--- config.mk ---
export PLATFORM = ihp-sg13g2
export DESIGN_NAME = bcd_seg_scan
export DESIGN_NICKNAME = d
export VERILOG_FILES = /design/src/rtl/bcd_seg_scan.sv
export SDC_FILE = /design/constraint.sdc
export NUM_CORES = 1
export LEC_CHECK = 0
export BUFFER_PORTS_ARGS = -buffer_cell sg13g2_buf_2
export CAP_MARGIN = 15
export CORE_ASPECT_RATIO = 1.1
export CORE_UTILIZATION = 40
export DETAILED_ROUTE_END_ITERATION = 7
export GPL_TIMING_DRIVEN = 0
export PLACE_DENSITY = 0.67
export SETUP_SLACK_MARGIN = 0.1
export SYNTH_ARGS = -nofsm -noshare
export SYNTH_HDL_FRONTEND = slang
export SYNTH_SLANG_ARGS = --single-unit
--- constraint.sdc ---
create_clock -name clk -period 2.1 [get_ports clk]
set_input_delay 0.105 -clock clk [delete_from_list [all_inputs] [get_ports clk]]
set_output_delay 0.105 -clock clk [all_outputs]
set_load 0.01 [all_outputs]
--- src/rtl/bcd_seg_scan.sv ---
// Multiplexed common-anode seven-segment driver: captures BCD digits on load and
// scans them round-robin with optional leading-zero blanking and a dash for illegal codes.
module bcd_seg_scan #(
  parameter int DIGITS      = 4,
  parameter int REFRESH_DIV = 4,
  parameter bit BLANK_LZ    = 1'b1
) (
  input  logic                  clk,
  input  logic                  reset,
  input  logic [4*DIGITS-1:0]   bcd_in,
  input  logic                  load,
  output logic [6:0]            seg,
  output logic [DIGITS-1:0]     an,
  output logic                  frame
);

  localparam int DW = $clog2(REFRESH_DIV);
  localparam int IW = $clog2(DIGITS);
  localparam logic [DW-1:0] DIV_LAST = DW'(REFRESH_DIV - 1);
  localparam logic [IW-1:0] IDX_LAST = IW'(DIGITS - 1);

  logic [DIGITS-1:0][3:0] shadow_q, shadow_d;
  logic [DW-1:0]          div_q, div_d;
  logic [IW-1:0]          idx_q, idx_d;
  logic [6:0]             seg_q, seg_d;
  logic [DIGITS-1:0]      an_q, an_d;
  logic                   frame_q, frame_d;
  logic [DIGITS-1:0]      lz_blank;
  logic                   slot_end;

  function automatic logic [6:0] decode(input logic [3:0] d);
    case (d)
      4'd0:    decode = 7'h40;
      4'd1:    decode = 7'h79;
      4'd2:    decode = 7'h24;
      4'd3:    decode = 7'h30;
      4'd4:    decode = 7'h19;
      4'd5:    decode = 7'h12;
      4'd6:    decode = 7'h02;
      4'd7:    decode = 7'h78;
      4'd8:    decode = 7'h00;
      4'd9:    decode = 7'h10;
      default: decode = 7'h3F;
    endcase
  endfunction

  always_comb begin
    slot_end = (div_q == DIV_LAST);
    div_d    = slot_end ? '0 : div_q + DW'(1);
    idx_d    = idx_q;
    if (slot_end) idx_d = (idx_q == IDX_LAST) ? '0 : idx_q + IW'(1);
    shadow_d = load ? bcd_in : shadow_q;
  end

  // Digit i is a leading zero when it and every nibble above it are zero; digit 0 never blanks.
  always_comb begin
    logic hi_zero;
    hi_zero  = 1'b1;
    lz_blank = '0;
    for (int i = DIGITS - 1; i > 0; i--) begin
      hi_zero     = hi_zero & (shadow_q[i] == 4'd0);
      lz_blank[i] = hi_zero;
    end
  end

  always_comb begin
    frame_d = (idx_q == '0) && (div_q == '0);
    if (BLANK_LZ && lz_blank[idx_q]) begin
      seg_d = 7'h7F;
      an_d  = '1;
    end else begin
      seg_d = decode(shadow_q[idx_q]);
      an_d  = ~(DIGITS'(1) << idx_q);
    end
  end

  always_ff @(posedge clk or negedge reset) begin
    if (!reset) begin
      shadow_q <= '0;
      div_q    <= '0;
      idx_q    <= '0;
      seg_q    <= 7'h7F;
      an_q     <= '1;
      frame_q  <= 1'b0;
    end else begin
      shadow_q <= shadow_d;
      div_q    <= div_d;
      idx_q    <= idx_d;
      seg_q    <= seg_d;
      an_q     <= an_d;
      frame_q  <= frame_d;
    end
  end

  assign seg   = seg_q;
  assign an    = an_q;
  assign frame = frame_q;

endmodule
==> results of run 1 <==
[power breakdown]
part	switching, mW	internal, mW
combinational	0.0517	0.0585
clock	0.128	0.156
sequential	0.0167	0.867
[stage by stage]
step	utilization (%)	std cells	total power, mW	cell area, um2
final	48.0	158	1.28	3070
after global routing	48.0	158	1.33	3070
after CTS	48.0	158	1.29	3070
after detailed placement	46.0	149	1.00	2940
after global placement	45.1	141	0.996	2880
after floorplan	-	112	0.952	2620
[cell usage after synthesis, types with 2 or more instances]
cell type / number / area (um2)
sg13g2_nor4_1: 4 / 43.5
sg13g2_a21oi_1: 3 / 27.2
sg13g2_buf_16: 2 / 90.7
sg13g2_nand2_1: 4 / 29.0
sg13g2_nor2_1: 2 / 14.5
sg13g2_o21ai_1: 4 / 36.3
sg13g2_buf_1: 2 / 14.5
sg13g2_dfrbpq_1: 32 / 1570
sg13g2_and3_1: 3 / 38.1
sg13g2_xnor2_1: 3 / 43.5
sg13g2_mux4_1: 4 / 152
sg13g2_nor3_1: 2 / 18.1
sg13g2_a221oi_1: 2 / 29.0
sg13g2_nand3_1: 4 / 36.3
sg13g2_mux2_1: 16 / 290
sg13g2_or2_1: 2 / 18.1
sg13g2_inv_1: 16 / 87.1
[layout make-up]
cell class / count / area [um2] / share of cell area (%)
timing repair buffer: 37 / 321 / 10.5
multi-input combinational: 59 / 847 / 27.6
sequential: 32 / 1570 / 51.1
clock buffer: 9 / 131 / 4.26
buffer: 5 / 114 / 3.73
inverter: 16 / 87.1 / 2.84
[worst max-delay path: stages (launching register included)]
cell and delay [ps]:
sg13g2_dfrbpq_1 210, sg13g2_buf_16 100, sg13g2_buf_16 60, sg13g2_buf_1 180, sg13g2_mux4_1 320, sg13g2_inv_1 120
sg13g2_nand2_1 70, sg13g2_a221oi_1 130
[logic make-up (layout without fill, tap and decap cells)]
kind of cell,Yosys count,in the layout,share of synthesized area [%]
AND/OR/NAND/NOR,24,24,8.74
flip-flops,32,32,59.9
XOR/XNOR,4,4,2.22
AO/OA/AOI/OAI,11,11,4.51
buffers and inverters,21,67,7.70
multiplexers,20,20,16.9
[worst max path at each step]
stage / startpoint / to / slack (ps)
2_1_floorplan: idx_q[0]$_DFFE_PN0P_ / seg[3]$_DFF_PN1_ / 1110
3_3_place_gp: idx_q[0]$_DFFE_PN0P_ / seg[3]$_DFF_PN1_ / 1040
3_5_place_dp: idx_q[0]$_DFFE_PN0P_ / seg[5]$_DFF_PN1_ / 790
4_1_cts: idx_q[0]$_DFFE_PN0P_ / seg[5]$_DFF_PN1_ / 780
5_1_grt: idx_q[0]$_DFFE_PN0P_ / seg[5]$_DFF_PN1_ / 700
6_report: idx_q[0]$_DFFE_PN0P_ / seg[3]$_DFF_PN1_ / 780
[cells in the final DEF, fill, tap and decap left out, types with 3 or more instances in the layout]
cell / count
sg13g2_a21oi_1: 3
sg13g2_and3_1: 3
sg13g2_buf_1: 10
sg13g2_buf_2: 30
sg13g2_buf_4: 9
sg13g2_dfrbpq_1: 32
sg13g2_inv_1: 16
sg13g2_mux2_1: 16
sg13g2_mux4_1: 4
sg13g2_nand2_1: 4
sg13g2_nand3_1: 4
sg13g2_nor4_1: 4
sg13g2_o21ai_1: 4
sg13g2_xnor2_1: 3
[registers in the layout, indices dropped and copies added, names as in the netlist]
name,flops
an,4
div_q,2
frame,1
idx_q,2
seg,7
shadow_q,16
[per-layer routing]
metal / routed length [um] / up-vias / GRT usage, %
Metal5: 0 / - / 0
Metal2: 1980 / 422 / 10.4
Metal4: 24 / 0 / 0
Metal1: - / 511 / -
Metal3: 1790 / 8 / 6.98
==> results.txt, run 1 <==
The tightest min-delay check is of the input pin to register type. The detailed-route wire length came out at 3800 um. Setup slack on the critical path of the routed design comes to 777 ps. The die covers 13400 um2. For this run, the top clock speed supported by timing is 756 MHz. The final-layout setup total negative slack came out at 0 ps. The count of buffers added on input and output ports is 29. The global-route wire length before repair is 6030 um. The total inserted antenna cells is 0. The global-route congestion overflow total is 0. In this run the remaining antenna-violating nets after routing total 0.

Hold repair after CTS inserted 0 buffers. The maximum number of pins on one net before global-route repair is 9. The register bit total from synthesis is 32. The first-pass iteration count of the detailed router is 4. The dominant synthesized flop cell is sg13g2_dfrbpq_1.

The cell depth of the worst flop-to-flop path came out at 7. The number of buffers added for setup after CTS is 0. The share of the clock period used by the worst path after layout is 63.0%.

The insertion delay to the later sink of the worst-skew pair came out at 220 ps. The startpoint identified for the worst register-to-register timing path is idx_q[0]$_DFFE_PN0P_. The setup violation total in the final timing report is 0. The H-tree generated during clock tree synthesis spans 3 levels. The placeable core region came out at 6390 um2.

Global routing used 4.24% of the available tracks. The static leakage came out at 225 nW. The count of unique library cells instantiated by Yosys is 24. OpenSTA, run right after detailed placement, puts the worst setup slack at 792 ps.

The number of antenna violations at the first check in global routing is 0. The endpoint of the worst register-to-register path is seg[3]$_DFF_PN1_. At the pin with the least slew margin, the transition time is 279 ps. The number of max-fanout violations in the final report came out at 0.

The number of max-slew violations in the final report is 0. Along the worst path, the maximum fanout reaches 8. The worst clock skew came out at 4.70 ps. The number of stages on the worst hold path came out at 2.

In this run, CTS created clock tree buffers numbering 9. Across the VDD grid, the largest voltage drop is 2.94 mV. The routed length per instance is 24.1 um. The shortest clock period the worst path allows after layout came out at 1320 ps. The sequential-to-total area share from yosys stat came out at 59.9%. The area added between synthesis and finish is 17.3%. STA classifies the critical path endpoint as a register. The CTS root buffer is sg13g2_buf_4.

The sort of element at the start of the critical path is a register. The average size of a mapped cell is 23.4 um2. The overall via count from detail_route is 941. Setup repair after global routing left no endpoint under its margin.

The endpoint of the worst hold path is shadow_q[4]$_DFFE_PN0P_. The flop-to-flop setup slack came out at 780 ps. The gate count of the mapped netlist came out at 112. At the end of routability-driven placement, the weighted congestion stood at 0.500.

During tapcell insertion the tool placed 0 well taps. The warning count from the yosys run is 1. For the worst setup path, the data required time is 2170 ps.

The max-capacitance violation count came out at 0. The startpoint identified for the worst hold timing path is bcd_in[4]. At the worst endpoint, the arrival time is 1390 ps. Final hold analysis gives a worst-case slack of 76.6 ps.

The number of rows created at floorplan is 22. The TritonCTS clock tree is built. The net count after synthesis is 131.

The hold violation count in the final report came to 0. The via count of the first global-routing pass came out at 989. The overall die height is 120 um. For this block, the initial DRC count from the detailed router was 31. The final net count is 179. The number of cells upsized or downsized after cts came out at 0. The wire-length estimate of the detail-placed layout is 3040 um.

The run finished with clean final reports. The boundary pin count came out at 31. The kind of critical path is register to register.

The count of filler cells inserted in the layout came out at 374. The clock passes through at most 2 buffers. The cell area after synthesis is 2620 um2. The total DRC errors in the routed layout came out at 0. The clock sink count is 32. After clock tree synthesis, the clock-pin slew on the worst setup and hold paths is 40 ps. The die is 112 um wide. The average via count per standard cell came out at 5.96.

The fraction of layout cells with a size suffix above 1 came out at 27.8%. The tightest slew margin relative to the limit is 88.9%. The initial core utilization is 41.0%.

The power density normalized to cell area is 416 nW/um2.
Power figures use the tool's default switching activity.
==> run 2: changes to the inputs <==
- ABC_AREA: default -> 1
- PLACE_DENSITY: 0.67 -> 0.69
- clock period: 2.1 -> 1.2 ns (I/O delays scaled with it)
==> run 2 against run 1 <==
Against the previous run: sequential cell count unchanged; critical path type unchanged; design area increased by 14%; highest routed layer unchanged; first-iteration DRC count grew to 2.5 times the previous value.
==> results.txt, run 2 <==
The number of port buffers is 29. The placement-stage cell area came out at 3150 um2. After detailed routing, the number of remaining DRC violations is 0. The max-capacitance violation count is 0. The H-tree depth is 3.

The flow ran to the end, and the final reports show no timing, DRC or antenna violations. The tightest slew margin relative to the limit came out at 90.1%. The number of nets handed over by synthesis was 200.

The worst path meets setup with 170 ps of slack. TritonCTS created 9 clock buffers. The placeable core region came out at 6630 um2. For this configuration, the core starts out at a cell density of 42.6%. The average size of a mapped cell is 15.6 um2.

The number of max-fanout violations in the final report came out at 0. The boundary pin count came out at 31. The commonest cells after synthesis are sg13g2_nand2_1 (33), sg13g2_dfrbpq_1 (32), sg13g2_inv_1 (31), sg13g2_nor2_1 (23), sg13g2_o21ai_1 (12).

The post-detailed-route count of antenna-violating nets came out at 0. 0 antenna diodes ended up in the layout. Across every metal layer, demand over resource in global routing totals 4.90%. The gate count of the mapped netlist is 181. For this run, the detailed router's first-pass iteration total came to 4. The data arrival time of the critical path came out at 1130 ps.

The warning count from the yosys run came out at 1. In this run the horizontal extent of the chip is 115 um. The count of inserted tapcells is 0. The average via count per standard cell came out at 5.03. The clock edge transition at the registers on the reported setup and hold paths is 40 ps. The power density normalized to cell area came out at 642 nW/um2. The actual slew at the worst max-slew pin is 247 ps. The number of max-slew violations in the final report is 0. The top cell types in the final layout, fill and taps aside, are sg13g2_nand2_1 (31), sg13g2_inv_1 (31), sg13g2_dfrbpq_1 (30), sg13g2_buf_2 (29), sg13g2_nor2_1 (21).

The worst path uses 85.9% of the clock period. The overall die height came out at 123 um. For this block, the initial DRC count from the detailed router was 78. The clock passes through at most 2 buffers. The area added between synthesis and finish is 24.5%.

TritonCTS built the clock tree. The hold violation count in the final report came out at 0. The insertion delay to the later sink of the worst-skew pair came out at 220 ps. The global-route wire length before repair came out at 7420 um.

The sequential-to-total area share from yosys stat came out at 55.6%. Routability-driven placement finished with a final weighted congestion of 0.469. The clock sink count is 32. The number of flip-flops in the largest register came out at 16. Of all cell types, the one taking the most synthesized area is sg13g2_dfrbpq_1. The area of all placed cells without fillers came out at 3510 um2.

For this run, the leading register cell type out of synthesis is sg13g2_dfrbpq_1. The die covers 14200 um2. STA classifies the critical path startpoint as a register. The post-placement worst setup slack is -1.30 ps. The sequential cell area came out at 1570 um2. The cell area after synthesis came out at 2820 um2. In the final layout, the multi-input gates occupy 1000 um2. The worst-case IR drop observed on VDD is 4.40 mV. Wires add up to 4640 um.

The count of filler cells inserted in the layout came out at 381. The share of the synthesized area in the top cell type came out at 55.6%. In this run the worst path has a maximum fanout of 5. The fraction of layout cells with a size suffix above 1 is 26.7%. Entering global routing, the biggest net connects 9 pins. The final net count came out at 264. Dividing the detail-routed wire length by the instance count gives 19.1 um. The number of rows created at floorplan is 22. The worst clock skew came out at 4.41 ps. The routed layout has 1223 vias.

The shortest clock period the worst path allows after layout came out at 1030 ps. More flip-flops sit in one register than any other, and that register is shadow_q. The critical path capture point type is a register. Derived from the worst setup path, the maximum achievable clock frequency is 971 MHz. Yosys instantiated no cell more often than sg13g2_nand2_1. Global routing finished with a remaining overflow of 0.

The via count of the first global-routing pass came out at 1230. The setup path with the least slack is of type register to register. The root buffer cell chosen for the clock tree is sg13g2_buf_4. The setup violation total in the final timing report is 0. The count of unique library cells instantiated by Yosys is 21. The required time reported for the critical path endpoint is 1300 ps. The number of antenna violations at the first check in global routing came to 0. In this run, synthesis produced a sequential element count of 32. The worst hold path belongs to the class input pin to register. Yosys attributes the largest share of cell area to sg13g2_dfrbpq_1 (56%), sg13g2_nand2_1 (8.5%), sg13g2_inv_1 (6.0%). The static leakage came out at 215 nW. The estimated wirelength of the detail-placed design is 3540 um. Setup repair after global routing could not meet its margin everywhere.
-- run 2: changes by cell type in the layout (fill, tap and decap cells not counted), moves of 5 or more --
| cell | previous run | this run |
|---|---|---|
| sg13g2_nand2_2 | 1 | 10 |
| sg13g2_nand3_1 | 4 | 10 |
| sg13g2_inv_1 | 16 | 31 |
| sg13g2_dlygate4sd3_1 | 0 | 10 |
| sg13g2_nor2_1 | 2 | 21 |
| sg13g2_nand2_1 | 4 | 31 |
| sg13g2_nor2_2 | 1 | 6 |
| sg13g2_buf_1 | 10 | 15 |
| sg13g2_mux2_1 | 16 | 6 |
| sg13g2_o21ai_1 | 4 | 12 |
-- run 2: layout make-up --
cell class / instances / area share [%]
inverter: 34 / 5.53
multi-input combinational: 110 / 28.6
buffer: 5 / 1.96
clock buffer: 9 / 3.72
sequential: 32 / 44.8
timing repair buffer: 53 / 15.5
-- run 2: cell families after synthesis --
logic type | synth area share [%]
and+or+nand+nor | 24.6
buffers and inverters | 9.33
DFF | 55.6
AOI/OAI and AO/OA | 6.05
muxes | 3.86
xor gates and xnor gates | 0.515
-- run 2: worst paths after layout --
path | from | endpoint | cells past startpoint | slack, ps
setup / recovery | idx_q[1]$_DFFE_PN0P_ | seg[1]$_DFF_PN1_ | 9 | 170
min in group asynchronous | reset | idx_q[1]$_DFFE_PN0P_ | 2 | 150
hold reg to reg | div_q[0]$_DFF_PN0_ | div_q[0]$_DFF_PN0_ | 1 | 260
max in group asynchronous | reset | an[1]$_DFF_PN1_ | 4 | 500
setup reg to reg | idx_q[1]$_DFFE_PN0P_ | seg[1]$_DFF_PN1_ | 9 | 170
hold / removal | bcd_in[1] | shadow_q[1]$_DFFE_PN0P_ | 2 | 30
-- run 2: critical path, cell delays in order (launching register included) --
cell             delay, ps
sg13g2_dfrbpq_2        210
sg13g2_buf_1           100
sg13g2_inv_4            40
sg13g2_nand2_2          80
sg13g2_nor3_1          170
sg13g2_nand2_1          80
sg13g2_nand2_1         100
sg13g2_a21oi_2          60
sg13g2_inv_2            50
sg13g2_a21oi_1          40
-- run 2: where the power goes --
group          total [mW]  switching (mW)  internal, mW
Combinational       0.219           0.114         0.105
Sequential           1.53          0.0231          1.51
Clock               0.503           0.230         0.273
Total                2.26           0.367          1.89
-- run 2: repair_timing --
action,in CTS,in global routing
hold endpoints to repair,9,1
pin swaps,0,3
setup buffers,0,5
resized for setup,4,6
hold buffers,9,1
endpoints found under the setup margin,7,7
-- run 2: stage by stage --
step | hold slack, ps | power, mW | setup TNS [ps] | std cells | utilization [%]
floorplan | 157 | 1.66 | 0 | 181 | -
global placement | 225 | 1.73 | 0 | 210 | 46.5
detailed placement | 228 | 1.74 | -1.30 | 219 | 47.5
CTS | 0.697 | 2.27 | 0 | 237 | 51.8
global route | 4.79 | 2.35 | 0 | 243 | 53.0
finish | 27.1 | 2.26 | 0 | 243 | 53.0
-- run 2: layer usage --
layer / global-route usage, % / wire length [um]
Metal2: 12.6 / 2630
Metal3: 7.41 / 1970
Metal4: 0 / 43
Metal5: 0 / 0
==> run 3: changes to the inputs <==
- ABC_AREA: 1 -> default
- PLACE_DENSITY: 0.69 -> 0.68
==> run 3 against run 2 <==
Against the previous run: global-route usage shrank 0.26 points; via count is 16% lower; wire length shrank 9.8%; register-to-register slack lost 70 ps; design area fell by 7.2%; clock skew down 0.91 ps; sequential power about the same; final cell count decreased by 30%; count of clock-buffer cells in the layout unchanged; worst hold slack better by 5.0 ps; largest cell class unchanged.
==> results.txt, run 3 (same netlist as run 1, synthesis figures left out) <==
The area growth from synthesis to layout is 24.5%. The number of flip-flops in the largest register is 16. The hold violation count in the final report is 0.

Power spread over the standard cell area amounts to 693 nW/um2. The number of max-fanout violations in the final report came out at 0. The routed length per instance came out at 24.6 um.

The first-pass iteration count of the detailed router is 4. The H-tree depth is 3. Ranked by flip-flop count, first place goes to shadow_q.

The critical path capture point type is a register. The max-capacitance violation count came out at 0. The detailed-route wire length is 4180 um. The sort of element at the start of the critical path is a register. Setup repair after global routing could not meet its margin everywhere. The count of cells in the finished layout, fillers not included, comes to 170.

The total overflow left after global routing is 0. The number of max-slew violations in the final report came out at 0. The setup path with the least slack is of type register to register.

The total inserted antenna cells is 0. The average via count per standard cell came out at 6.06. The fraction of layout cells with a size suffix above 1 came out at 31.2%. The placeable core region came out at 6390 um2. The number of DRC markers after the initial detailed-route iteration is 53.

The boundary pin count came out at 31. The shortest clock period the worst path allows after layout came out at 1100 ps. The worst hold path startpoint is bcd_in[9]. The final net count came out at 191. The estimated wirelength of the detail-placed design is 3180 um. Timing would allow up to 910 MHz.

The worst clock skew is 3.50 ps. The final core area utilization came out at 51.0%. The die footprint came out at 13400 um2. The initial core utilization came out at 41.0%.

The required time reported for the critical path endpoint is 1280 ps. The static leakage is 218 nW. The chip width is 112 um.

The post-detailed-route count of antenna-violating nets is 0. The flop-to-flop setup slack came out at 100 ps. The clock edge transition at the registers on the reported setup and hold paths is 40 ps. The clock sink count came out at 32. Routability-driven placement finished with a final weighted congestion of 0.487. The worst pin sits at a relative slew slack of 88.8%. The maximum number of pins on one net before global-route repair is 9.

The run finished with clean final reports. Input and output buffers added on the ports amount to 29. The share of the clock period used by the worst path after layout is 91.6%. The count of inserted tapcells is 0. The overall die height came out at 120 um. The post-placement cell count came out at 149. The data arrival time of the critical path came out at 1170 ps. In the routed design, unresolved DRC markers number 0. In this run the worst setup path begins at idx_q[0]$_DFFE_PN0P_. The via count of the first global-routing pass came out at 1052. The number of buffers created by CTS came out at 9. Clock tree synthesis selected as its root buffer the cell sg13g2_buf_4. After floorplanning, the core was divided into 22 placement rows. In the layout the commonest cells are sg13g2_buf_2 (32), sg13g2_dfrbpq_1 (31), sg13g2_buf_1 (17), sg13g2_mux2_1 (16), sg13g2_inv_1 (15). The total track usage came out at 4.64%.

Setup violations remaining at the end of the flow were counted as 0. The number of antenna violations at the first check in global routing is 0. The first global-routing pass estimated 6470 um of wire. The worst IR drop on VDD is 6.47 mV. The startpoint identified for the worst register-to-register timing path is idx_q[0]$_DFFE_PN0P_. The path class of the tightest hold or removal check is input pin to register. For the pin with the worst max-slew slack, the measured transition is 281 ps. In this run the worst path has a maximum fanout of 6.

The count of filler cells inserted in the layout came out at 358. The overall via count from detail_route came out at 1030. In this run the deepest clock path goes through 2 buffers. The worst hold-check slack came out at 32.1 ps. For the worst-skew pair, the clock arrives at the later sink with an insertion delay of 220 ps. The TritonCTS clock tree is built. The library cell used most frequently in the layout, excluding fill and tap cells, is sg13g2_buf_2.
==> run 3: changes by cell type in the layout (fill, tap and decap cells not counted), moves of 5 or more <==
cell	change
sg13g2_dlygate4sd3_1	-10
sg13g2_inv_1	-16
sg13g2_mux2_1	+10
sg13g2_nand2_1	-27
sg13g2_nand2_2	-9
sg13g2_nand3_1	-6
sg13g2_nor2_1	-19
sg13g2_nor2_2	-5
sg13g2_o21ai_1	-8
==> run 3: repair_timing <==
action,in CTS,in global routing
hold buffers,0,0
setup endpoints to repair,7,6
setup buffers,8,4
gates resized for setup,7,6
pin swaps,3,4
==> run 3: layer usage <==
metal / part of all wire, % / GRT usage (%) / up-vias / wire (um)
Metal1: - / - / 534 / -
Metal3: 45 / 7.23 / 48 / 1860
Metal4: 5.1 / 0.144 / 2 / 214
Metal5: 0.048 / 0 / - / 2
Metal2: 50 / 11.8 / 446 / 2100
==> run 3: final cells by class <==
class	count	area [um2]	share of cell area (%)
plain buffers	5	114	3.51
clock buffers	9	131	4.01
inverters	16	88.9	2.73
multi-input cells	59	858	26.4
flip-flops and latches	32	1570	48.2
repair buffers	49	495	15.2
==> run 3: final timing paths <==
path                            cells after the start                 endpoint
worst max-delay path                                6         seg[3]$_DFF_PN1_
worst max register to register                      6         seg[3]$_DFF_PN1_
worst min-delay path                                2  shadow_q[9]$_DFFE_PN0P_
min in group asynchronous                           2         seg[5]$_DFF_PN1_
max in group asynchronous                           4  shadow_q[0]$_DFFE_PN0P_
worst min register to register                      1       div_q[1]$_DFF_PN0_
==> run 3: power by group <==
group	internal (mW)	total, mW	switching (mW)
combinational	0.114	0.214	0.0998
sequential	1.52	1.55	0.0301
clock	0.273	0.496	0.223
total	1.90	2.26	0.352
==> run 3: per-stage QoR <==
stage	area [um2]	total power [mW]	setup WS, ps	TNS, ps
2_1_floorplan	2620	1.67	208	0
3_3_place_gp	2880	1.74	137	0
3_5_place_dp	2940	1.76	-92.6	-252
4_1_cts	3190	2.26	104	0
5_1_grt	3260	2.34	47.4	0
6_report	3260	2.26	101	0
==> run 3: worst max-delay path: stages (launching register included) <==
cell and delay [ps]:
sg13g2_dfrbpq_2 200, sg13g2_buf_16 80, sg13g2_buf_16 70, sg13g2_mux4_1 280, sg13g2_or2_1 130, sg13g2_nand2_1 70, sg13g2_a221oi_1 140
